==> src/rtl/reg_bank_ctrl_pkg.sv <==
`default_nettype none
// ============================================================================
// Module      : reg_bank_ctrl_pkg
// Description : Shared types and default sizes for the register-bank
//               initiator and its write-back queue.
// Revision    : 1.0 - initial release
// ============================================================================
package reg_bank_ctrl_pkg;

    localparam int C_WORD_W   = 16;
    localparam int C_ADDR_W   = 3;
    localparam int C_WB_DEPTH = 2;

    typedef logic [C_WORD_W-1:0] word_t;
    typedef logic [C_ADDR_W-1:0] reg_addr_t;

    typedef enum logic [1:0] {
        S_IDLE = 2'd0,
        S_CAPT = 2'd1,
        S_RESP = 2'd2
    } state_t;

    typedef enum logic [1:0] {
        OP_IDLE  = 2'd0,
        OP_READ  = 2'd1,
        OP_WRITE = 2'd2
    } bank_op_t;

endpackage
`default_nettype wire

==> src/rtl/reg_bank_ctrl_if.sv <==
`default_nettype none
// ============================================================================
// Module      : reg_bank_ctrl_if
// Description : Request, response, write-back and bank-side signals of the
//               register-bank initiator. slave = controller view,
//               master = requester/bank view.
// Revision    : 1.0 - initial release
// ============================================================================
interface reg_bank_ctrl_if
    import reg_bank_ctrl_pkg::*;
#(
    parameter int WORD_W = C_WORD_W,
    parameter int ADDR_W = C_ADDR_W
) ();

    logic              rd_valid;
    logic              rd_ready;
    logic [ADDR_W-1:0] rd_addr_a;
    logic [ADDR_W-1:0] rd_addr_b;
    logic              rsp_valid;
    logic              rsp_ready;
    logic [WORD_W-1:0] rsp_a;
    logic [WORD_W-1:0] rsp_b;
    logic              wb_valid;
    logic              wb_ready;
    logic [ADDR_W-1:0] wb_addr;
    logic [WORD_W-1:0] wb_data;
    logic              bk_hab_escrita;
    logic [ADDR_W-1:0] bk_sel_e_sa;
    logic [ADDR_W-1:0] bk_sel_sb;
    logic [WORD_W-1:0] bk_e;
    logic [WORD_W-1:0] bk_a;
    logic [WORD_W-1:0] bk_b;

    modport slave (
        input  rd_valid, rd_addr_a, rd_addr_b, rsp_ready,
        input  wb_valid, wb_addr, wb_data, bk_a, bk_b,
        output rd_ready, rsp_valid, rsp_a, rsp_b, wb_ready,
        output bk_hab_escrita, bk_sel_e_sa, bk_sel_sb, bk_e
    );

    modport master (
        output rd_valid, rd_addr_a, rd_addr_b, rsp_ready,
        output wb_valid, wb_addr, wb_data, bk_a, bk_b,
        input  rd_ready, rsp_valid, rsp_a, rsp_b, wb_ready,
        input  bk_hab_escrita, bk_sel_e_sa, bk_sel_sb, bk_e
    );

endinterface
`default_nettype wire

==> src/rtl/reg_bank_ctrl_wb_queue.sv <==
`default_nettype none
// ============================================================================
// Module      : wb_queue
// Description : In-order write-back FIFO. Entry 0 is always the head; a pop
//               shifts the entries down. Two lookup ports return the
//               youngest queued entry matching an address.
// Revision    : 1.0 - initial release
// ============================================================================
module wb_queue
    import reg_bank_ctrl_pkg::*;
#(
    parameter int WORD_W = C_WORD_W,
    parameter int ADDR_W = C_ADDR_W,
    parameter int DEPTH  = C_WB_DEPTH
) (
    input  logic              clock,
    input  logic              reset,
    input  logic              push,
    input  logic [ADDR_W-1:0] push_addr,
    input  logic [WORD_W-1:0] push_data,
    input  logic              pop,
    output logic [ADDR_W-1:0] head_addr,
    output logic [WORD_W-1:0] head_data,
    output logic              full,
    output logic              empty,
    input  logic [ADDR_W-1:0] lk_addr_a,
    output logic              lk_hit_a,
    output logic [WORD_W-1:0] lk_data_a,
    input  logic [ADDR_W-1:0] lk_addr_b,
    output logic              lk_hit_b,
    output logic [WORD_W-1:0] lk_data_b
);

    localparam int CNT_W = $clog2(DEPTH + 1);

    logic [ADDR_W-1:0] r_addr [DEPTH];
    logic [WORD_W-1:0] r_data [DEPTH];
    logic [CNT_W-1:0]  r_count;
    logic [CNT_W-1:0]  w_push_idx;

    // With a simultaneous pop the push lands one slot lower (the freed slot).
    assign w_push_idx = pop ? (r_count - CNT_W'(1)) : r_count;
    assign full       = (r_count == CNT_W'(DEPTH));
    assign empty      = (r_count == '0);
    assign head_addr  = r_addr[0];
    assign head_data  = r_data[0];

    // Entry storage: shift toward the head on pop, insert at the tail on push.
    always_ff @(posedge clock) begin
        for (int i = 0; i < DEPTH; i++) begin
            if (push && (w_push_idx == CNT_W'(i))) begin
                r_addr[i] <= push_addr;
                r_data[i] <= push_data;
            end else if (pop) begin
                r_addr[i] <= r_addr[(i + 1 < DEPTH) ? i + 1 : i];
                r_data[i] <= r_data[(i + 1 < DEPTH) ? i + 1 : i];
            end
        end
    end

    // Occupancy counter; reset discards everything queued.
    always_ff @(posedge clock) begin
        if (reset) begin
            r_count <= '0;
        end else begin
            r_count <= r_count + CNT_W'(push) - CNT_W'(pop);
        end
    end

    // Youngest-match lookup: later (younger) entries override earlier ones.
    always_comb begin
        lk_hit_a  = 1'b0;
        lk_data_a = '0;
        lk_hit_b  = 1'b0;
        lk_data_b = '0;
        for (int i = 0; i < DEPTH; i++) begin
            if (CNT_W'(i) < r_count) begin
                if (r_addr[i] == lk_addr_a) begin
                    lk_hit_a  = 1'b1;
                    lk_data_a = r_data[i];
                end
                if (r_addr[i] == lk_addr_b) begin
                    lk_hit_b  = 1'b1;
                    lk_data_b = r_data[i];
                end
            end
        end
    end

endmodule
`default_nettype wire

==> src/rtl/reg_bank_ctrl.sv <==
`default_nettype none
// ============================================================================
// Module      : reg_bank_ctrl
// Description : Initiator for the 8x16 register bank. Serialises operand
//               reads and queued write-backs onto the bank's single port,
//               bypassing queued data so reads always see the latest value.
// Revision    : 1.0 - initial release
// ============================================================================
module reg_bank_ctrl
    import reg_bank_ctrl_pkg::*;
#(
    parameter int WORD_W   = C_WORD_W,
    parameter int ADDR_W   = C_ADDR_W,
    parameter int WB_DEPTH = C_WB_DEPTH
) (
    input  logic           clock,
    input  logic           reset,
    reg_bank_ctrl_if.slave bus
);

    state_t            r_state;
    state_t            w_state_next;
    bank_op_t          w_op;
    logic              w_rd_ready;
    logic              w_wb_ready;
    logic              w_rd_acc;
    logic              w_wb_acc;
    logic              w_pop;
    logic              w_q_full;
    logic              w_q_empty;
    logic [ADDR_W-1:0] w_head_addr;
    logic [WORD_W-1:0] w_head_data;
    logic              w_lk_hit_a;
    logic              w_lk_hit_b;
    logic [WORD_W-1:0] w_lk_data_a;
    logic [WORD_W-1:0] w_lk_data_b;
    logic              r_ovr_hit_a;
    logic              r_ovr_hit_b;
    logic [WORD_W-1:0] r_ovr_data_a;
    logic [WORD_W-1:0] r_ovr_data_b;
    logic [WORD_W-1:0] r_rsp_a;
    logic [WORD_W-1:0] r_rsp_b;
    logic              r_bk_hab;
    logic [ADDR_W-1:0] r_bk_sel_e_sa;
    logic [ADDR_W-1:0] r_bk_sel_sb;
    logic [WORD_W-1:0] r_bk_e;

    // A full queue blocks reads so writes always get bank cycles.
    assign w_rd_ready = !reset && (r_state == S_IDLE) && !w_q_full;
    assign w_wb_ready = !reset && !w_q_full;
    assign w_rd_acc   = bus.rd_valid && w_rd_ready;
    assign w_wb_acc   = bus.wb_valid && w_wb_ready;
    assign w_pop      = (w_op == OP_WRITE) && !reset;

    assign bus.rd_ready       = w_rd_ready;
    assign bus.wb_ready       = w_wb_ready;
    assign bus.rsp_valid      = (r_state == S_RESP);
    assign bus.rsp_a          = r_rsp_a;
    assign bus.rsp_b          = r_rsp_b;
    assign bus.bk_hab_escrita = r_bk_hab;
    assign bus.bk_sel_e_sa    = r_bk_sel_e_sa;
    assign bus.bk_sel_sb      = r_bk_sel_sb;
    assign bus.bk_e           = r_bk_e;

    wb_queue #(
        .WORD_W (WORD_W),
        .ADDR_W (ADDR_W),
        .DEPTH  (WB_DEPTH)
    ) u_wb_queue (
        .clock     (clock),
        .reset     (reset),
        .push      (w_wb_acc),
        .push_addr (bus.wb_addr),
        .push_data (bus.wb_data),
        .pop       (w_pop),
        .head_addr (w_head_addr),
        .head_data (w_head_data),
        .full      (w_q_full),
        .empty     (w_q_empty),
        .lk_addr_a (bus.rd_addr_a),
        .lk_hit_a  (w_lk_hit_a),
        .lk_data_a (w_lk_data_a),
        .lk_addr_b (bus.rd_addr_b),
        .lk_hit_b  (w_lk_hit_b),
        .lk_data_b (w_lk_data_b)
    );

    // One bank op per cycle: a read issue wins over draining the queue.
    always_comb begin
        w_op = OP_IDLE;
        if (w_rd_acc) begin
            w_op = OP_READ;
        end else if (!w_q_empty) begin
            w_op = OP_WRITE;
        end
    end

    // State register.
    always_ff @(posedge clock) begin
        if (reset) begin
            r_state <= S_IDLE;
        end else begin
            r_state <= w_state_next;
        end
    end

    // Next-state logic: accept -> capture -> hold response until consumed.
    always_comb begin
        w_state_next = r_state;
        case (r_state)
            S_IDLE:  if (w_rd_acc) w_state_next = S_CAPT;
            S_CAPT:  w_state_next = S_RESP;
            S_RESP:  if (bus.rsp_ready) w_state_next = S_IDLE;
            default: w_state_next = S_IDLE;
        endcase
    end

    // Latch bypass overrides at accept; merge with bank data at capture.
    always_ff @(posedge clock) begin
        if (reset) begin
            r_ovr_hit_a  <= 1'b0;
            r_ovr_hit_b  <= 1'b0;
            r_ovr_data_a <= '0;
            r_ovr_data_b <= '0;
            r_rsp_a      <= '0;
            r_rsp_b      <= '0;
        end else begin
            if (w_rd_acc) begin
                r_ovr_hit_a  <= w_lk_hit_a;
                r_ovr_hit_b  <= w_lk_hit_b;
                r_ovr_data_a <= w_lk_data_a;
                r_ovr_data_b <= w_lk_data_b;
            end
            if (r_state == S_CAPT) begin
                r_rsp_a <= r_ovr_hit_a ? r_ovr_data_a : bus.bk_a;
                r_rsp_b <= r_ovr_hit_b ? r_ovr_data_b : bus.bk_b;
            end
        end
    end

    // Registered bank port; selects and data hold their value on idle cycles.
    always_ff @(posedge clock) begin
        if (reset) begin
            r_bk_hab      <= 1'b0;
            r_bk_sel_e_sa <= '0;
            r_bk_sel_sb   <= '0;
            r_bk_e        <= '0;
        end else begin
            case (w_op)
                OP_READ: begin
                    r_bk_hab      <= 1'b0;
                    r_bk_sel_e_sa <= bus.rd_addr_a;
                    r_bk_sel_sb   <= bus.rd_addr_b;
                end
                OP_WRITE: begin
                    r_bk_hab      <= 1'b1;
                    r_bk_sel_e_sa <= w_head_addr;
                    r_bk_e        <= w_head_data;
                end
                default: begin
                    r_bk_hab <= 1'b0;
                end
            endcase
        end
    end

endmodule
`default_nettype wire

==> src/flat_wrapper.sv <==
// flat-port wrapper written by rule: the top's interface ports become plain ports
module reg_bank_ctrl_flat import reg_bank_ctrl_pkg::*;
#(
    parameter int WORD_W   = C_WORD_W,
    parameter int ADDR_W   = C_ADDR_W,
    parameter int WB_DEPTH = C_WB_DEPTH
)
  (clock, reset, bus_rd_valid, bus_rd_addr_a, bus_rd_addr_b, bus_rsp_ready, bus_wb_valid, bus_wb_addr, bus_wb_data, bus_bk_a, bus_bk_b, bus_rd_ready, bus_rsp_valid, bus_rsp_a, bus_rsp_b, bus_wb_ready, bus_bk_hab_escrita, bus_bk_sel_e_sa, bus_bk_sel_sb, bus_bk_e);
  reg_bank_ctrl_if #(.WORD_W(WORD_W), .ADDR_W(ADDR_W)) bus_i ();
  input  logic clock;
  input  logic reset;
  input wire logic [$bits(bus_i.rd_valid)-1:0] bus_rd_valid;
  input wire logic [$bits(bus_i.rd_addr_a)-1:0] bus_rd_addr_a;
  input wire logic [$bits(bus_i.rd_addr_b)-1:0] bus_rd_addr_b;
  input wire logic [$bits(bus_i.rsp_ready)-1:0] bus_rsp_ready;
  input wire logic [$bits(bus_i.wb_valid)-1:0] bus_wb_valid;
  input wire logic [$bits(bus_i.wb_addr)-1:0] bus_wb_addr;
  input wire logic [$bits(bus_i.wb_data)-1:0] bus_wb_data;
  input wire logic [$bits(bus_i.bk_a)-1:0] bus_bk_a;
  input wire logic [$bits(bus_i.bk_b)-1:0] bus_bk_b;
  output wire logic [$bits(bus_i.rd_ready)-1:0] bus_rd_ready;
  output wire logic [$bits(bus_i.rsp_valid)-1:0] bus_rsp_valid;
  output wire logic [$bits(bus_i.rsp_a)-1:0] bus_rsp_a;
  output wire logic [$bits(bus_i.rsp_b)-1:0] bus_rsp_b;
  output wire logic [$bits(bus_i.wb_ready)-1:0] bus_wb_ready;
  output wire logic [$bits(bus_i.bk_hab_escrita)-1:0] bus_bk_hab_escrita;
  output wire logic [$bits(bus_i.bk_sel_e_sa)-1:0] bus_bk_sel_e_sa;
  output wire logic [$bits(bus_i.bk_sel_sb)-1:0] bus_bk_sel_sb;
  output wire logic [$bits(bus_i.bk_e)-1:0] bus_bk_e;
  assign bus_i.rd_valid = bus_rd_valid;
  assign bus_i.rd_addr_a = bus_rd_addr_a;
  assign bus_i.rd_addr_b = bus_rd_addr_b;
  assign bus_i.rsp_ready = bus_rsp_ready;
  assign bus_i.wb_valid = bus_wb_valid;
  assign bus_i.wb_addr = bus_wb_addr;
  assign bus_i.wb_data = bus_wb_data;
  assign bus_i.bk_a = bus_bk_a;
  assign bus_i.bk_b = bus_bk_b;
  assign bus_rd_ready = bus_i.rd_ready;
  assign bus_rsp_valid = bus_i.rsp_valid;
  assign bus_rsp_a = bus_i.rsp_a;
  assign bus_rsp_b = bus_i.rsp_b;
  assign bus_wb_ready = bus_i.wb_ready;
  assign bus_bk_hab_escrita = bus_i.bk_hab_escrita;
  assign bus_bk_sel_e_sa = bus_i.bk_sel_e_sa;
  assign bus_bk_sel_sb = bus_i.bk_sel_sb;
  assign bus_bk_e = bus_i.bk_e;
  reg_bank_ctrl #(.WORD_W(WORD_W), .ADDR_W(ADDR_W), .WB_DEPTH(WB_DEPTH)) u_core (.clock(clock), .reset(reset), .bus(bus_i));
endmodule
==> config.mk <==
export PLATFORM = ihp-sg13g2
export DESIGN_NAME = reg_bank_ctrl_flat
export DESIGN_NICKNAME = d
export VERILOG_FILES = /design/src/rtl/reg_bank_ctrl_pkg.sv /design/src/rtl/reg_bank_ctrl_if.sv /design/src/rtl/reg_bank_ctrl_wb_queue.sv /design/src/rtl/reg_bank_ctrl.sv /design/src/flat_wrapper.sv
export SDC_FILE = /design/constraint.sdc
export NUM_CORES = 1
export LEC_CHECK = 0
export BUFFER_PORTS_ARGS = -buffer_cell sg13g2_buf_2
export CAP_MARGIN = 20
export CORE_UTILIZATION = 38
export CTS_CLUSTER_DIAMETER = 60
export DETAILED_ROUTE_END_ITERATION = 8
export SETUP_SLACK_MARGIN = 0.15
export SLEW_MARGIN = 20
export SYNTH_ARGS = -nofsm -noshare
export SYNTH_HDL_FRONTEND = slang
export SYNTH_SLANG_ARGS = --single-unit
export TNS_END_PERCENT = 20
==> constraint.sdc <==
create_clock -name clock -period 1.25 [get_ports clock]
set_clock_uncertainty 0.1 [all_clocks]
set_input_delay 0.0625 -clock clock [delete_from_list [all_inputs] [get_ports clock]]
set_output_delay 0.0625 -clock clock [all_outputs]
set_load 0.005 [all_outputs]
==> ihp-sg13g2_excerpts/config.mk <==
# From ihp-sg13g2/config.mk (excerpt)
# A value set with ?= is a default, which the design's own settings replace.
export DONT_USE_CELLS += \
sg13g2_lgcp_1 \
sg13g2_sighold \
sg13g2_slgcp_1 \
sg13g2_dfrbp_2
export MIN_ROUTING_LAYER    ?= Metal2
export MAX_ROUTING_LAYER    ?= Metal5
==> ihp-sg13g2_excerpts/tech.lef <==
# From ihp-sg13g2/lef/sg13g2_tech.lef (excerpt)
LAYER Metal1
  TYPE ROUTING ;
  DIRECTION HORIZONTAL ;
  PITCH 0.42 ;
  WIDTH 0.16 ;
END Metal1
LAYER Metal2
  TYPE ROUTING ;
  DIRECTION VERTICAL ;
  PITCH 0.48 ;
  WIDTH 0.20 ;
END Metal2
LAYER Metal3
  TYPE ROUTING ;
  DIRECTION HORIZONTAL ;
  PITCH 0.42 ;
  WIDTH 0.20 ;
END Metal3
LAYER Metal4
  TYPE ROUTING ;
  DIRECTION VERTICAL ;
  PITCH 0.48 ;
  WIDTH 0.20 ;
END Metal4
LAYER Metal5
  TYPE ROUTING ;
  DIRECTION HORIZONTAL ;
  PITCH 0.42 ;
  WIDTH 0.20 ;
END Metal5
# From ihp-sg13g2/lef/sg13g2_stdcell.lef (excerpt)
SITE CoreSite
  CLASS CORE ;
  SIZE 0.48 BY 3.78 ;
END CoreSite
==> ihp-sg13g2_excerpts/setRC.tcl <==
# From ihp-sg13g2/setRC.tcl (excerpt)
# Resistance in kohm and capacitance in pF, per um of wire. Final timing uses extracted values instead.
set_layer_rc -layer Metal2 -resistance 2.53519E-03 -capacitance 1.69121E-04
set_layer_rc -layer Metal3 -resistance 1.54329E-03 -capacitance 1.82832E-04
set_layer_rc -layer Metal4 -resistance 6.31424E-04 -capacitance 1.66454E-04
set_layer_rc -layer Metal5 -resistance 6.84051E-04 -capacitance 8.57431E-05
set_wire_rc -signal -resistance 2.07259E-03 -capacitance 1.73072E-04
set_wire_rc -clock -resistance 2.48603E-03 -capacitance 1.44812E-04
==> ihp-sg13g2_excerpts/cells.lib <==
/* An excerpt, not the whole library; the values are those that the flow read. It holds, for a
   selection of cell families, the type with the most total area after synthesis (run 1). It also
   covers part of the worst setup path after synthesis (run 1). Delay tables are given for some arcs
   of that path, cut to the rows and columns near its slews and loads. Everything else is left out.
   */
/* ihp-sg13g2/lib/sg13g2_stdcell_typ_1p20V_25C.lib */
library (sg13g2_stdcell_typ_1p20V_25C) {
  delay_model : table_lookup;
  capacitive_load_unit (1,pf);
  leakage_power_unit : "1pW";
  time_unit : "1ns";
  voltage_unit : "1V";
  nom_temperature : 25;
  nom_voltage : 1.2;
  operating_conditions (sg13g2_stdcell_typ_1p20V_25C) {
    process : 1;
    temperature : 25;
    voltage : 1.2;
  }
  lu_table_template (TIMING_DELAY_7x7ds1) {
    variable_1 : input_net_transition;
    variable_2 : total_output_net_capacitance;
  }
  cell (sg13g2_a21oi_1) {
    area : 9.072;
    cell_leakage_power : 114.477;
    pin (Y) {
      direction : "output";
      function : "!((A1*A2)+B1)";
      max_capacitance : 0.3;
      timing () {
        related_pin : "A2";
        timing_sense : negative_unate;
        timing_type : combinational;
        cell_rise (TIMING_DELAY_7x7ds1) {
          index_1 ("0.0186, 0.0966");
          index_2 ("0.001, 0.0234, 0.039");
          values ( \
            "0.0549455, 0.186451, 0.276798", \
            "0.0831245, 0.219637, 0.310125" \
          );
        }
      }
    }
    pin (A1) {
      direction : "input";
      capacitance : 0.00301392;
      rise_capacitance : 0.00298592;
      fall_capacitance : 0.00304192;
    }
    pin (A2) {
      direction : "input";
      capacitance : 0.00304949;
      rise_capacitance : 0.00309582;
      fall_capacitance : 0.00300316;
    }
    pin (B1) {
      direction : "input";
      capacitance : 0.00287829;
      rise_capacitance : 0.0029488;
      fall_capacitance : 0.00280779;
    }
  }
  cell (sg13g2_buf_8) {
    area : 23.5872;
    pin (X) {
      direction : "output";
      function : "A";
      max_capacitance : 2.4;
      timing () {
        related_pin : "A";
        timing_sense : positive_unate;
        timing_type : combinational;
        cell_rise (TIMING_DELAY_7x7ds1) {
          index_1 ("0.0186, 0.0966, 0.174, 0.3294, 0.6408");
          index_2 ("0.001, 0.1872");
          values ( \
            "0.0558704, 0.128711", \
            "0.0936785, 0.167695", \
            "0.118276, 0.194256", \
            "0.153844, 0.234287", \
            "0.202884, 0.292883" \
          );
        }
        cell_fall (TIMING_DELAY_7x7ds1) {
          index_1 ("0.0186, 0.0966");
          index_2 ("0.001, 0.1872");
          values ( \
            "0.0630408, 0.128584", \
            "0.100198, 0.166951" \
          );
        }
      }
    }
    pin (A) {
      direction : "input";
      capacitance : 0.00856578;
      rise_capacitance : 0.00870885;
      fall_capacitance : 0.00842272;
    }
  }
  cell (sg13g2_dfrbpq_1) {
    area : 48.9888;
    cell_leakage_power : 510.516;
    pin (Q) {
      direction : "output";
      function : "IQ";
      max_capacitance : 0.3;
      timing () {
        related_pin : "CLK";
        timing_sense : non_unate;
        timing_type : rising_edge;
        cell_rise (TIMING_DELAY_7x7ds1) {
          index_1 ("0.0186, 0.0966");
          index_2 ("0.001, 0.0234");
          values ( \
            "0.156312, 0.221556", \
            "0.193883, 0.259702" \
          );
        }
      }
    }
    pin (CLK) {
      direction : "input";
      capacitance : 0.00276968;
      rise_capacitance : 0.00296935;
      fall_capacitance : 0.00253673;
    }
    pin (D) {
      direction : "input";
      capacitance : 0.00141962;
      rise_capacitance : 0.00140953;
      fall_capacitance : 0.00142972;
    }
    pin (RESET_B) {
      direction : "input";
      capacitance : 0.00508666;
      rise_capacitance : 0.00509659;
      fall_capacitance : 0.00507838;
    }
    ff (IQ,IQN) {
      clear : "RESET_B'";
      clocked_on : "CLK";
      next_state : "D";
    }
  }
  cell (sg13g2_mux2_1) {
    area : 18.144;
    cell_leakage_power : 246.339;
    pin (X) {
      direction : "output";
      function : "(!S*A0)+(S*A1)";
      max_capacitance : 0.3;
    }
    pin (A0) {
      direction : "input";
      capacitance : 0.00278055;
      rise_capacitance : 0.00282301;
      fall_capacitance : 0.00273808;
    }
    pin (A1) {
      direction : "input";
      capacitance : 0.00288461;
      rise_capacitance : 0.0029269;
      fall_capacitance : 0.00284232;
    }
    pin (S) {
      direction : "input";
      capacitance : 0.00505031;
      rise_capacitance : 0.00509659;
      fall_capacitance : 0.00500403;
    }
  }
  cell (sg13g2_nand3_1) {
    area : 9.072;
    pin (Y) {
      direction : "output";
      function : "!(A*B*C)";
      max_capacitance : 0.3;
      timing () {
        related_pin : "C";
        timing_sense : negative_unate;
        timing_type : combinational;
        cell_fall (TIMING_DELAY_7x7ds1) {
          index_1 ("0.0186, 0.0966");
          index_2 ("0.001, 0.0234, 0.039");
          values ( \
            "0.0571511, 0.192513, 0.285443", \
            "0.0828929, 0.223763, 0.317191" \
          );
        }
      }
    }
    pin (A) {
      direction : "input";
      capacitance : 0.00287977;
      rise_capacitance : 0.00291574;
      fall_capacitance : 0.0028438;
    }
    pin (B) {
      direction : "input";
      capacitance : 0.00300949;
      rise_capacitance : 0.00311491;
      fall_capacitance : 0.00290407;
    }
    pin (C) {
      direction : "input";
      capacitance : 0.00297917;
      rise_capacitance : 0.00310025;
      fall_capacitance : 0.00285809;
    }
  }
  cell (sg13g2_nor2_1) {
    area : 7.2576;
    cell_leakage_power : 82.9235;
    pin (Y) {
      direction : "output";
      function : "!(A+B)";
      max_capacitance : 0.3;
    }
    pin (A) {
      direction : "input";
      capacitance : 0.00304068;
      rise_capacitance : 0.00301218;
      fall_capacitance : 0.00306918;
    }
    pin (B) {
      direction : "input";
      capacitance : 0.00291906;
      rise_capacitance : 0.00299277;
      fall_capacitance : 0.00284534;
    }
  }
  cell (sg13g2_nor4_2) {
    area : 21.7728;
    pin (Y) {
      direction : "output";
      function : "!(A+B+C+D)";
      max_capacitance : 0.6;
      timing () {
        related_pin : "A";
        timing_sense : negative_unate;
        timing_type : combinational;
        cell_rise (TIMING_DELAY_7x7ds1) {
          index_1 ("0.0186, 0.0966");
          index_2 ("0.001, 0.0468");
          values ( \
            "0.111204, 0.386114", \
            "0.13666, 0.41212" \
          );
        }
      }
    }
    pin (A) {
      direction : "input";
      capacitance : 0.00575888;
      rise_capacitance : 0.00569235;
      fall_capacitance : 0.0058254;
    }
    pin (B) {
      direction : "input";
      capacitance : 0.00571716;
      rise_capacitance : 0.00569981;
      fall_capacitance : 0.0057345;
    }
    pin (C) {
      direction : "input";
      capacitance : 0.00567206;
      rise_capacitance : 0.00570015;
      fall_capacitance : 0.00564397;
    }
    pin (D) {
      direction : "input";
      capacitance : 0.00553397;
      rise_capacitance : 0.00571868;
      fall_capacitance : 0.00534926;
    }
  }
}
---- The excerpt's cells in the synthesized netlist (run 1) ----
instances and area
  library cell      number  total area (um2)
  dfrbpq_1          131     6417.5
  mux2_1            92      1669.2
  a21oi_1           88      798.3
  nor2_1            74      537.1
  nand3_1           48      435.5
  buf_8             6       141.5
  nor4_2            2       43.5
  other types (21)  188     1732.8
  all cells         629     11775.5

---- Worst setup path after synthesis (run 1), arc by arc ----
Ideal clock, no wire load.
launch
  kind .................................... reg-to-reg
  launch clock arrival .................... 0.0000 ns
arc by arc
  library cell  pins      edge in and out  slew at the input (ns)  load capacitance (pF)  cell delay (ns)  output arrival (ns)
  dfrbpq_1      CLK -> Q  rise -> rise     0.0000                  0.0087                 0.1698           0.1698
  buf_8         A -> X    rise -> rise     0.0467                  0.0252                 0.0790           0.2488
  nor2_2        B -> Y    rise -> fall     0.0273                  0.0084                 0.0318           0.2806
  buf_8         A -> X    fall -> fall     0.0293                  0.0368                 0.0808           0.3614
  nor4_2        A -> Y    fall -> rise     0.0296                  0.0304                 0.2914           0.6528
  buf_8         A -> X    rise -> rise     0.3122                  0.0309                 0.1627           0.8155
  nand3_1       C -> Y    rise -> fall     0.0419                  0.0030                 0.0771           0.8926
  a21oi_1       A2 -> Y   fall -> rise     0.0565                  0.0014                 0.0711           0.9637
at the end point
  arrival ................................. 0.9637 ns
  data required time ...................... 1.0263 ns
  setup slack ............................. 0.0626 ns

==> summary.md, run 1 <==
| Metric | Value |
|---|---|
| Metal2 WL | `14,240 um` |
| Top cells by count, synth | `dfrbpq_1, mux2_1, a21oi_1` |
| GRT Util Overall | `7.844%` |
| Most numerous cell in the Yosys netlist | `dfrbpq_1` |
| Mean Syn Cell Area | `18.72 sq um` |
| Unique masters post-synth | `28` |
| Clock Path Buffers | `3` |
| Via/cell ratio | `5.319` |
| Post-synthesis compound-gate area fraction | `10.83%` |
| Failing checks | `max-fanout violations` |
| CP arrival | `1.37 ns` |
| Layout Cells excl Fill | `1,058` |
| Starting Density | `38.55%` |
| P_leak | `946.1 nW` |
| Inst Count DP | `915` |
| Total gr overflow | `0` |
| Pins over their fanout limit | `1` |
| Worst VDD drop | `12,200 uV` |
| Post-synthesis sequential area ratio | `54.50%` |
| Crit start category | `flop` |
| Area leader, netlist | `dfrbpq_1` |
| P_sw | `2.527 mW` |
| Flops & latches, synth | `131` |
| Routed len/inst | `25.30 um` |
| Max Slew Vio Count | `0` |
| Synth Flop Type | `dfrbpq_1` |
| Total core area | `30,550 sq um` |
| Vias in the first global route | `6,089` |
| Final worst-path cycle share | `97.57%` |
| PortBufs | `119` |
| Area grow syn2layout | `51.94%` |
| Clock H-tree levels | `5` |
| Clk slew on worst S/H paths | `0.03 ns` |
| Final setup violation count | `0` |
| Hold Crit Class | `input port to flop` |
| Proportion of layout cells with a drive suffix above 1 | `28.17%` |
| Synth top area cells | `dfrbpq_1, mux2_1, a21oi_1` |
| Max frequency | `819.9 MHz` |
| RSZ-0062 raised after global routing | `yes` |
| Sequential Power Share | `49.6%` |
| Nets | `1,119` |
| Clock Latency Late Sink | `0.37 ns` |
| I/O pins | `120` |
| Die ar. | `44,540 sq um` |
| First-pass GRT wire length | `40,000 um` |
| Simple-Gate Fraction of Synth Area | `13.87%` |
| Vias | `5,628` |
| Initial antenna violation count | `0` |
| # DRC | `0` |
| Rows | `46` |
| Synth top area share | `54.50%` |
| Ant. Diodes | `0` |
| WL final | `26,770 um` |
| Cts bufs inserted | `49` |
| Largest family of logic cells by synthesized area | `multiplexers` |
| Pre-CTS WS | `-0.1455 ns` |
| Worst Path Required | `1.40 ns` |
| Routed Antenna Nets | `0` |
| Metal3 routed wirelength | `12,180 um` |
| DR pass1 iterations | `4` |
| CP Cell Sequence | `nor2_2, buf_1, nand4_1, buf_2, buf_8, buf_16, buf_16, buf_16, a21oi_2, a21oi_2` |
| Max_slew headroom | `90.62%` |
| Fin crit period | `1.220 ns` |
| Synth warn | `1` |
| P_int | `11.20 mW` |
| CP max FO | `8` |
| Worst Setup End Kind | `flop` |
| Final Hold Fails | `0` |
| Sw frac | `18.41%` |
| Clock sinks | `131` |
| TritonCTS clock tree | `done` |
| Comb power frac | `11.7%` |
| N_taps | `0` |
| Worst-Margin Slew | `0.2352 ns` |
| Routability congestion estimate | `0.5049` |
| Fraction of synthesized cell area in xor and xnor cells | `1.602%` |
| Max-cap violations | `0` |
| DIE WIDTH | `211.0 um` |
| Post-synthesis mux area share | `14.18%` |
| Setup WS post-layout | `0.03035 ns` |
| Mapped cell area | `11,780 sq um` |
| Largest net degree at the start of global routing | `17` |
| Critical path's slowest cell | `dfrbpq_2` |
| Post-Synthesis Cells | `629` |
| CP most frequent cell | `buf_16` |
| Status | `finished, violations left` |
| CP max stage delay | `0.18 ns` |
| Die height | `211.0 um` |
| Pwr dens | `767.3 nW/um^2` |
| Clock root cell | `buf_8` |
| Clock power frac | `38.7%` |
| Crit Path Class | `flop to flop` |
| HPWL Detailed | `19,640 um` |
| DR iter-0 viols | `218` |
| DR WL Metal4 | `355 um` |
cell usage in the layout (no fill, tap or decap):
| cell type | count |
|---|---|
| a21oi_1 | 56 |
| a21oi_2 | 32 |
| a221oi_1 | 1 |
| and2_1 | 3 |
| and4_2 | 2 |
| buf_1 | 48 |
| buf_16 | 27 |
| buf_2 | 141 |
| buf_4 | 12 |
| buf_8 | 53 |
| dfrbpq_1 | 123 |
| dfrbpq_2 | 8 |
| dlygate4sd3_1 | 71 |
| inv_1 | 7 |
| inv_2 | 1 |
| inv_4 | 1 |
| mux2_1 | 92 |
| nand2_1 | 2 |
| nand2_2 | 6 |
| nand2b_1 | 4 |
| nand3_1 | 48 |
| nand4_1 | 4 |
| nor2_1 | 69 |
| nor2_2 | 7 |
| nor2b_1 | 2 |
| nor3_1 | 33 |
| nor3_2 | 6 |
| nor4_2 | 2 |
| o21ai_1 | 51 |
| or2_1 | 2 |
| tiehi | 131 |
| xnor2_1 | 7 |
| xor2_1 | 6 |
sequential cells by signal (all words and copies together) (netlist names), 2 cells and up:
name and count:
u_core.bus.rsp_b 16, u_core.r_ovr_data_a 16, u_core.r_state 2, u_core.bus.bk_e 16, u_core.u_wb_queue.r_addr 6, u_core.bus.bk_sel_sb 3, u_core.bus.bk_sel_e_sa 3, u_core.r_ovr_data_b 16
u_core.u_wb_queue.r_data 32, u_core.u_wb_queue.r_count 2, u_core.bus.rsp_a 16
cell families (layout without fill, tap and decap cells):
| kind of cell | after synthesis | count (layout) |
|---|---|---|
| compound gates | 140 | 140 |
| xor+xnor | 13 | 13 |
| buf+inv | 62 | 361 |
| flops | 131 | 131 |
| mux | 92 | 92 |
| other cells | 1 | 131 |
| simple gates | 190 | 190 |
routing by layer:
metal | GRT usage (%) | share of wire, % | vias up
Metal1 | - | - | 3048
Metal3 | 13.18 | 45 | 72
Metal2 | 18.75 | 53 | 2508
Metal5 | 0 | 0 | -
Metal4 | 0 | 1.3 | 0
worst paths after layout:
check	slack [ns]	to	from	depth (start not counted)
setup / recovery	0.03	u_core.r_ovr_data_b[10]	u_core.r_state[1]	10
hold / removal	0.008	u_core.r_ovr_data_b[3]	reset	5
setup reg to reg	0.03	u_core.r_ovr_data_b[10]	u_core.r_state[1]	10
hold reg to reg	0.20	u_core.bus.bk_sel_sb[1]	u_core.bus.bk_sel_sb[1]	2
power by group through the flow:
stage,registers [mW],clock network (mW),logic (mW)
after floorplan,6.69,0,0.865
after global placement,6.81,0,1.23
after detailed placement,6.83,0,1.25
after CTS,6.80,5.36,1.43
after global routing,6.88,5.59,1.76
final,6.81,5.31,1.61
what timing repair did:
item,in CTS,in global routing
endpoints found under the hold margin,88,5
setup buffers,7,13
endpoints found under the setup margin,96,103
hold buffers,67,4
resized for setup,28,109
pin swaps,10,61
through the flow:
| step | setup TNS [ns] | power [mW] | utilization, % | cell area [sq um] | hold WS [ns] |
|---|---|---|---|---|---|
| floorplan | 0 | 7.551 | - | 12740 | 0.06826 |
| global placement | 0 | 8.038 | 46.13 | 14090 | 0.1649 |
| detailed placement | -0.9496 | 8.073 | 46.16 | 14100 | 0.1657 |
| CTS | 0 | 13.59 | 55.46 | 16940 | 0.005529 |
| global route | -0.1401 | 14.23 | 58.57 | 17890 | -0.006378 |
| finish | 0 | 13.73 | 58.57 | 17890 | 0.007863 |
worst max-delay path: cells and delay by family, from the launching register on:
| kind | cells | cell delay, ns |
|---|---|---|
| DFF | 1 | 0.18 |
| buffers and inverters | 6 | 0.53 |
| and+or+nand+nor | 2 | 0.15 |
| AOI/OAI and AO/OA | 2 | 0.13 |
cell type report:
type / instances / area, sq um
Tie cell: 131 / 950.7
Fill cell: 1567 / 12660
Clock buffer: 49 / 1504
Inverter: 6 / 39.92
Multi-Input combinational cell: 435 / 5017
Timing Repair Buffer: 303 / 3932
Clock inverter: 3 / 16.33
Sequential cell: 131 / 6432
Power figures use the tool's default switching activity.
==> inputs of run 2 (changes only) <==
--- a/config.mk
+++ b/config.mk
@@ -5,6 +5,7 @@
 export SDC_FILE = /design/constraint.sdc
 export NUM_CORES = 1
 export LEC_CHECK = 0
+export ABC_AREA = 1
 export BUFFER_PORTS_ARGS = -buffer_cell sg13g2_buf_2
 export CAP_MARGIN = 20
 export CORE_UTILIZATION = 38
@@ -14,5 +15,6 @@
 export SLEW_MARGIN = 20
 export SYNTH_ARGS = -nofsm -noshare
 export SYNTH_HDL_FRONTEND = slang
+export SYNTH_HIERARCHICAL = 1
 export SYNTH_SLANG_ARGS = --single-unit
 export TNS_END_PERCENT = 20
==> run 2 against run 1 <==
Net effect: the run ends with max-fanout violations, negative setup slack unresolved; register-to-register slack got worse by 0.14 ns; area after synthesis up 2.6%; die area is 2.2% higher; sequential share of layout area is 0.091 points higher; critical endpoint is now u_core/u_wb_queue/r_data[1][6].
==> summary.md, run 2 <==
| Metric | Value |
|---|---|
| Synth top area cells | `dfrbpq_1, nand2_1, a21oi_1` |
| Rows | `46` |
| Largest Register | `u_core/u_wb_queue/r_data` |
| Via/cell ratio | `5.065` |
| Setup TNS | `-3.021 ns` |
| N_taps | `0` |
| P_int | `12.63 mW` |
| Clock root cell | `buf_8` |
| Die height | `213.3 um` |
| Synth Flop Type | `dfrbpq_1` |
| Ant. Diodes | `0` |
| Final setup violation count | `40` |
| Post-Synthesis Cells | `819` |
| Flops & latches, synth | `131` |
| Failing checks | `max-fanout violations, negative setup slack` |
| Commonest non-fill, non-tap cells in the layout | `nand2_1, buf_2, tiehi` |
| Sw frac | `23.29%` |
| Comb power frac | `20.1%` |
| WL final | `27,360 um` |
| Clk slew on worst S/H paths | `0.02 ns` |
| Mean Syn Cell Area | `14.75 sq um` |
| P_leak | `940.9 nW` |
| Cts bufs inserted | `49` |
| Area leader, netlist | `dfrbpq_1` |
| Mapped cell area | `12,080 sq um` |
| Routed len/inst | `21.70 um` |
| P_sw | `3.836 mW` |
| Starting Density | `39.12%` |
| Worst Setup End Kind | `flop` |
| Commonest non-fill, non-tap cell in the layout | `nand2_1` |
| Synth warn | `5` |
| CP max FO | `6` |
| # DRC | `0` |
| Unique masters post-synth | `26` |
| Crit Path Class | `flop to flop` |
| Critical path's slowest cell | `dfrbpq_2` |
| RSZ-0062 raised after global routing | `yes` |
| Max FFs per register | `32` |
| Synth top area share | `53.12%` |
| Vias | `6,387` |
| DIE WIDTH | `213.3 um` |
| Nets | `1,321` |
| Clock H-tree levels | `5` |
| Max frequency | `734.0 MHz` |
| Worst VDD drop | `19,740 uV` |
| Most numerous cell in the Yosys netlist | `nand2_1` |
| Final worst-path cycle share | `109.0%` |
| Largest net degree at the start of global routing | `17` |
| Post-Place Cell Area | `14,940 sq um` |
| Clock Latency Late Sink | `0.37 ns` |
| Pwr dens | `923.8 nW/um^2` |
| Fin area | `17,830 sq um` |
| CP startpoint | `u_core/u_wb_queue/r_count[1]` |
| Max Slew Vio Count | `0` |
| Initial antenna violation count | `0` |
| Worst Path Required | `1.38 ns` |
| Setup WS post-layout | `-0.1124 ns` |
| Inst Count DP | `1,142` |
| I/O pins | `120` |
| DR pass1 iterations | `5` |
| Routed Antenna Nets | `0` |
| Top cells by count, synth | `nand2_1, dfrbpq_1, inv_1` |
| CP Cell Sequence | `inv_4, nor2_2, nor2_2, nand3_1, nand2_2, nor2_2, xnor2_1, nor2_2, nand2_2, buf_8, buf_4, o21ai_1` |
| Layout Cells excl Fill | `1,261` |
| Clock sinks | `131` |
| Clock Path Buffers | `3` |
| Hold path startpoint | `bus_wb_valid` |
| Proportion of layout cells with a drive suffix above 1 | `22.76%` |
| Post-synthesis sequential area ratio | `53.12%` |
| Die ar. | `45,500 sq um` |
| Max-cap violations | `0` |
| DR iter-0 viols | `260` |
| Max_slew headroom | `92.43%` |
| First-pass GRT wire length | `43,060 um` |
| Pins over their fanout limit | `1` |
| Sequential Power Share | `47.3%` |
| Clock power frac | `32.6%` |
| PortBufs | `119` |
| Overall Power | `16.47 mW` |
| GRT Util Overall | `8.145%` |
| Fill cells | `1,714` |
| Worst-Margin Slew | `0.1897 ns` |
| Total gr overflow | `0` |
| TritonCTS clock tree | `done` |
| CP most frequent cell | `nor2_2` |
| CP arrival | `1.49 ns` |
| Routability congestion estimate | `0.4929` |
| Area grow syn2layout | `47.54%` |
| Fin crit period | `1.362 ns` |
| Final Hold Fails | `0` |
| Hold Crit Class | `input port to flop` |
| Total core area | `30,880 sq um` |
| Crit start category | `flop` |
| Reg2reg start | `u_core/u_wb_queue/r_count[1]` |
| CP max stage delay | `0.19 ns` |
| HPWL Detailed | `21,150 um` |
| Vias in the first global route | `6,831` |
| Status | `finished, violations left` |
[run 2: area by class of cell]
cell class,instances,area (sq um),share of cell area (%)
repair buffers,310,3616,20.28
flip-flops and latches,131,6425,36.04
inverters,116,649.6,3.644
clock inverters,3,16.33,0.09160
clock buffers,50,1511,8.478
tie cells,131,950.7,5.333
multi-input cells,520,4658,26.13
[run 2: repair_timing]
item,CTS,global route
setup buffers,4,2
gates resized for setup,56,17
endpoints found under the hold margin,79,0
endpoints found under the setup margin,107,109
pin swaps,36,5
hold buffers,60,0
[run 2: kinds of logic after synthesis]
kind of cell              Yosys count  share of synthesized area (%)
AOI/OAI and AO/OA                 163                          13.77
and+or+nand+nor                   347                          22.75
other                               2                         0.1201
DFF                               131                          53.12
buffers and inverters             166                          9.040
xor gates and xnor gates           10                          1.201
[run 2: layer usage]
layer | track usage [%] | routed length, um | vias up
Metal1 | - | - | 3542
Metal2 | 19.20 | 13980 | 2746
Metal3 | 13.86 | 12830 | 95
Metal4 | 0 | 532 | 4
Metal5 | 0 | 26 | -
[run 2: path summary, 6_finish.rpt]
path	endpoint	depth (start not counted)	slack (ns)
worst max register to register	u_core/u_wb_queue/r_data[1][6]	12	-0.11
worst min-delay path	u_core/u_wb_queue/r_count[0]	6	0.02
worst max-delay path	u_core/u_wb_queue/r_data[1][6]	12	-0.11
worst min register to register	u_core/r_ovr_data_a[8]	2	0.19
[run 2: metrics by stage]
step	worst slack (ns)	util, %	hold slack, ns
floorplan	-0.3090	-	0.01518
finish	-0.1124	57.73	0.01918
global route	-0.2050	57.73	0.006995
detailed placement	-0.1224	48.39	0.1498
global placement	-0.08009	48.39	0.1466
CTS	-0.06911	57.45	0.004854
[run 2: power groups by stage]
stage | combinational, mW | sequential, mW | clock (mW)
after floorplan | 1.76 | 7.62 | 0
after global placement | 2.90 | 7.83 | 0
after detailed placement | 2.96 | 7.84 | 0
after CTS | 3.25 | 7.81 | 5.44
after global routing | 3.70 | 7.92 | 5.66
final | 3.31 | 7.79 | 5.36
[run 2: critical path, delay by kind of cell, from the launching register on]
kind	cells	cell delay, ns
DFF	1	0.19
buffers and inverters	3	0.21
and+or+nand+nor	7	0.52
xor gates and xnor gates	1	0.13
AOI/OAI and AO/OA	1	0.08
==> inputs of run 3 (changes only) <==
--- a/config.mk
+++ b/config.mk
@@ -5,9 +5,9 @@
 export SDC_FILE = /design/constraint.sdc
 export NUM_CORES = 1
 export LEC_CHECK = 0
-export ABC_AREA = 1
 export BUFFER_PORTS_ARGS = -buffer_cell sg13g2_buf_2
 export CAP_MARGIN = 20
+export CORE_MARGIN = 35
 export CORE_UTILIZATION = 38
 export CTS_CLUSTER_DIAMETER = 60
 export DETAILED_ROUTE_END_ITERATION = 8
==> run 3 against run 2 <==
Net effect: worst setup slack worse by 0.12 ns; the flow still finishes with violations (max-fanout violations, negative setup slack); routed wire length grew 11%; critical path depth fell by 1; register-to-register slack lost 0.12 ns; largest power group unchanged.
==> summary.md, run 3 <==
| Metric | Value |
|---|---|
| Most numerous cell in the Yosys netlist | `dfrbpq_1` |
| Synth Flop Type | `dfrbpq_1` |
| Fin area | `18,300 sq um` |
| Area grow syn2layout | `41.22%` |
| Starting Density | `38.75%` |
| Rows | `48` |
| Pins over their fanout limit | `1` |
| CP Cell Sequence | `nor2b_2, nor4_2, and2_2, nor3_2, buf_2, xnor2_1, nand3b_1, buf_2, buf_1, nor2_1, a21oi_1` |
| Post-Place Cell Area | `15,280 sq um` |
| Synth top area share | `49.53%` |
| Synth top area cells | `dfrbpq_1, mux2_1, nor2b_1` |
| Flops & latches, synth | `131` |
| Via/cell ratio | `5.330` |
| Levels on crit path | `11` |
| Total core area | `33,440 sq um` |
| Final setup violation count | `73` |
| Max FFs per register | `32` |
| Failing checks | `max-fanout violations, negative setup slack` |
| Clock Path Buffers | `3` |
| P_leak | `1090 nW` |
| CP max FO | `4` |
| Routed Antenna Nets | `0` |
| Die ar. | `64,850 sq um` |
| Commonest non-fill, non-tap cells in the layout | `buf_2, tiehi, dfrbpq_1` |
| CP most frequent cell | `buf_2` |
| Clock Latency Late Sink | `0.37 ns` |
| Setup TNS | `-10.76 ns` |
| First-pass GRT wire length | `45,530 um` |
| Overall Power | `17.19 mW` |
| Inst Count DP | `1,043` |
| Routability congestion estimate | `0.5085` |
| Commonest non-fill, non-tap cell in the layout | `buf_2` |
| DIE WIDTH | `254.7 um` |
| Post-Synthesis Cells | `742` |
| Final worst-path cycle share | `118.4%` |
| Initial antenna violation count | `0` |
| Vias | `6,225` |
| N_taps | `0` |
| Clock H-tree levels | `5` |
| Max_slew headroom | `91.22%` |
| Worst-Margin Slew | `0.2203 ns` |
| CP arrival | `1.62 ns` |
| Proportion of layout cells with a drive suffix above 1 | `22.17%` |
| Mapped cell area | `12,960 sq um` |
| Largest Register | `u_core/u_wb_queue/r_data` |
| DR iter-0 viols | `311` |
| Unique masters post-synth | `27` |
| Post-synthesis sequential area ratio | `49.53%` |
| Crit start category | `flop` |
| Vias in the first global route | `6,467` |
| PortBufs | `119` |
| Total gr overflow | `0` |
| Worst Path Required | `1.39 ns` |
| Final Hold Fails | `0` |
| Ant. Diodes | `0` |
| Mean Syn Cell Area | `17.46 sq um` |
| Worst-case reg-to-reg path depth | `11` |
| Top cells by count, synth | `dfrbpq_1, mux2_1, nor2b_1` |
| Sequential cell area | `6419 sq um` |
| Worst VDD drop | `16,250 uV` |
| Routed len/inst | `26.07 um` |
| Largest net degree at the start of global routing | `17` |
| Clock root cell | `buf_8` |
| GRT Util Overall | `6.160%` |
| I/O pins | `120` |
| Critical path's slowest cell | `dfrbpq_2` |
| HPWL Detailed | `23,460 um` |
| Max Slew Vio Count | `0` |
| Status | `finished, violations left` |
| Clk slew on worst S/H paths | `0.02 ns` |
| WL final | `30,450 um` |
| RSZ-0062 raised after global routing | `yes` |
| Max-cap violations | `0` |
| Pwr dens | `939.6 nW/um^2` |
| Hold Crit Class | `input port to flop` |
| Layout Cells excl Fill | `1,168` |
| Crit path buffers/inverters | `3` |
| DR pass1 iterations | `4` |
| Cts bufs inserted | `49` |
| TritonCTS clock tree | `done` |
| Fin crit period | `1.480 ns` |
| Footprint of the multi-input gates | `5679 sq um` |
| Setup WS post-layout | `-0.2300 ns` |
| Nets | `1,228` |
| Synth warn | `5` |
| Die height | `254.7 um` |
| Crit Path Class | `flop to flop` |
| Worst Setup End Kind | `flop` |
| Max frequency | `675.7 MHz` |
| Hold Crit Depth | `4` |
| Clock sinks | `131` |
| Pre-CTS WS | `-0.2574 ns` |
| Fill cells | `1,809` |
| Area leader, netlist | `dfrbpq_1` |
| Delay-heaviest family, CP | `simple AND/OR/NAND/NOR gates` |
| CP max stage delay | `0.18 ns` |
| # DRC | `0` |
[run 3: report_power, final]
group          switching (mW)  total, mW  internal, mW
registers               0.654       7.79          7.13
clock network            1.56       5.36          3.80
logic                    1.82       4.04          2.23
[run 3: layout make-up]
type / instances / area share (%)
flip-flops and latches: 131 / 35.08
multi-input cells: 512 / 31.03
repair buffers: 307 / 19.33
clock buffers: 50 / 8.259
tie cells: 131 / 5.195
inverters: 34 / 1.011
clock inverters: 3 / 0.08923
[run 3: timing repair]
action                                  4_1_cts  5_1_grt
endpoints found under the setup margin      116      133
hold buffers                                 61        0
gates resized for setup                      65       11
setup buffers                                 6        5
pin swaps                                     4        1
gates cloned                                  0        0
endpoints found under the hold margin        84        0
[run 3: per-layer routing]
metal	wire length [um]	share of wire [%]	track usage, %
Metal2	15380	50	14.28
Metal3	14540	48	10.62
Metal4	519	1.7	0.07856
Metal5	15	0.049	0
[run 3: worst paths after layout]
kind	start	end	slack [ns]
hold / removal	bus_rd_valid	u_core/r_state[0]	0.02
setup / recovery	u_core/u_wb_queue/r_count[1]	u_core/u_wb_queue/r_data[0][15]	-0.23
setup reg to reg	u_core/u_wb_queue/r_count[1]	u_core/u_wb_queue/r_data[0][15]	-0.23
hold reg to reg	u_core/bus.rsp_a[7]	u_core/bus.rsp_a[7]	0.21
[run 3: through the flow]
| stage | hold slack (ns) | util [%] |
|---|---|---|
| 2_1_floorplan | 0.01524 | - |
| 3_3_place_gp | 0.1473 | 45.69 |
| 3_5_place_dp | 0.1465 | 45.69 |
| 4_1_cts | 0.008736 | 54.43 |
| 5_1_grt | 0.005866 | 54.72 |
| 6_report | 0.01676 | 54.72 |
[run 3: logic make-up (layout without fill, tap and decap cells)]
| group | count (synthesis) | count (layout) | share of synthesized area, % |
|---|---|---|---|
| AO/OA/AOI/OAI | 90 | 90 | 6.520 |
| other | 2 | 131 | 0.1120 |
| flip-flops | 131 | 131 | 49.53 |
| multiplexers | 93 | 93 | 13.02 |
| XOR/XNOR | 15 | 15 | 1.680 |
| AND/OR/NAND/NOR | 314 | 314 | 21.79 |
| buffers and inverters | 97 | 394 | 7.351 |
[run 3: worst reg2reg max path, delay by kind of cell (launching register included)]
| family | cells | stage delay [ns] |
|---|---|---|
| DFF | 1 | 0.18 |
| AOI/OAI and AO/OA | 1 | 0.04 |
| and+or+nand+nor | 6 | 0.57 |
| buffers and inverters | 3 | 0.36 |
| xor gates and xnor gates | 1 | 0.11 |
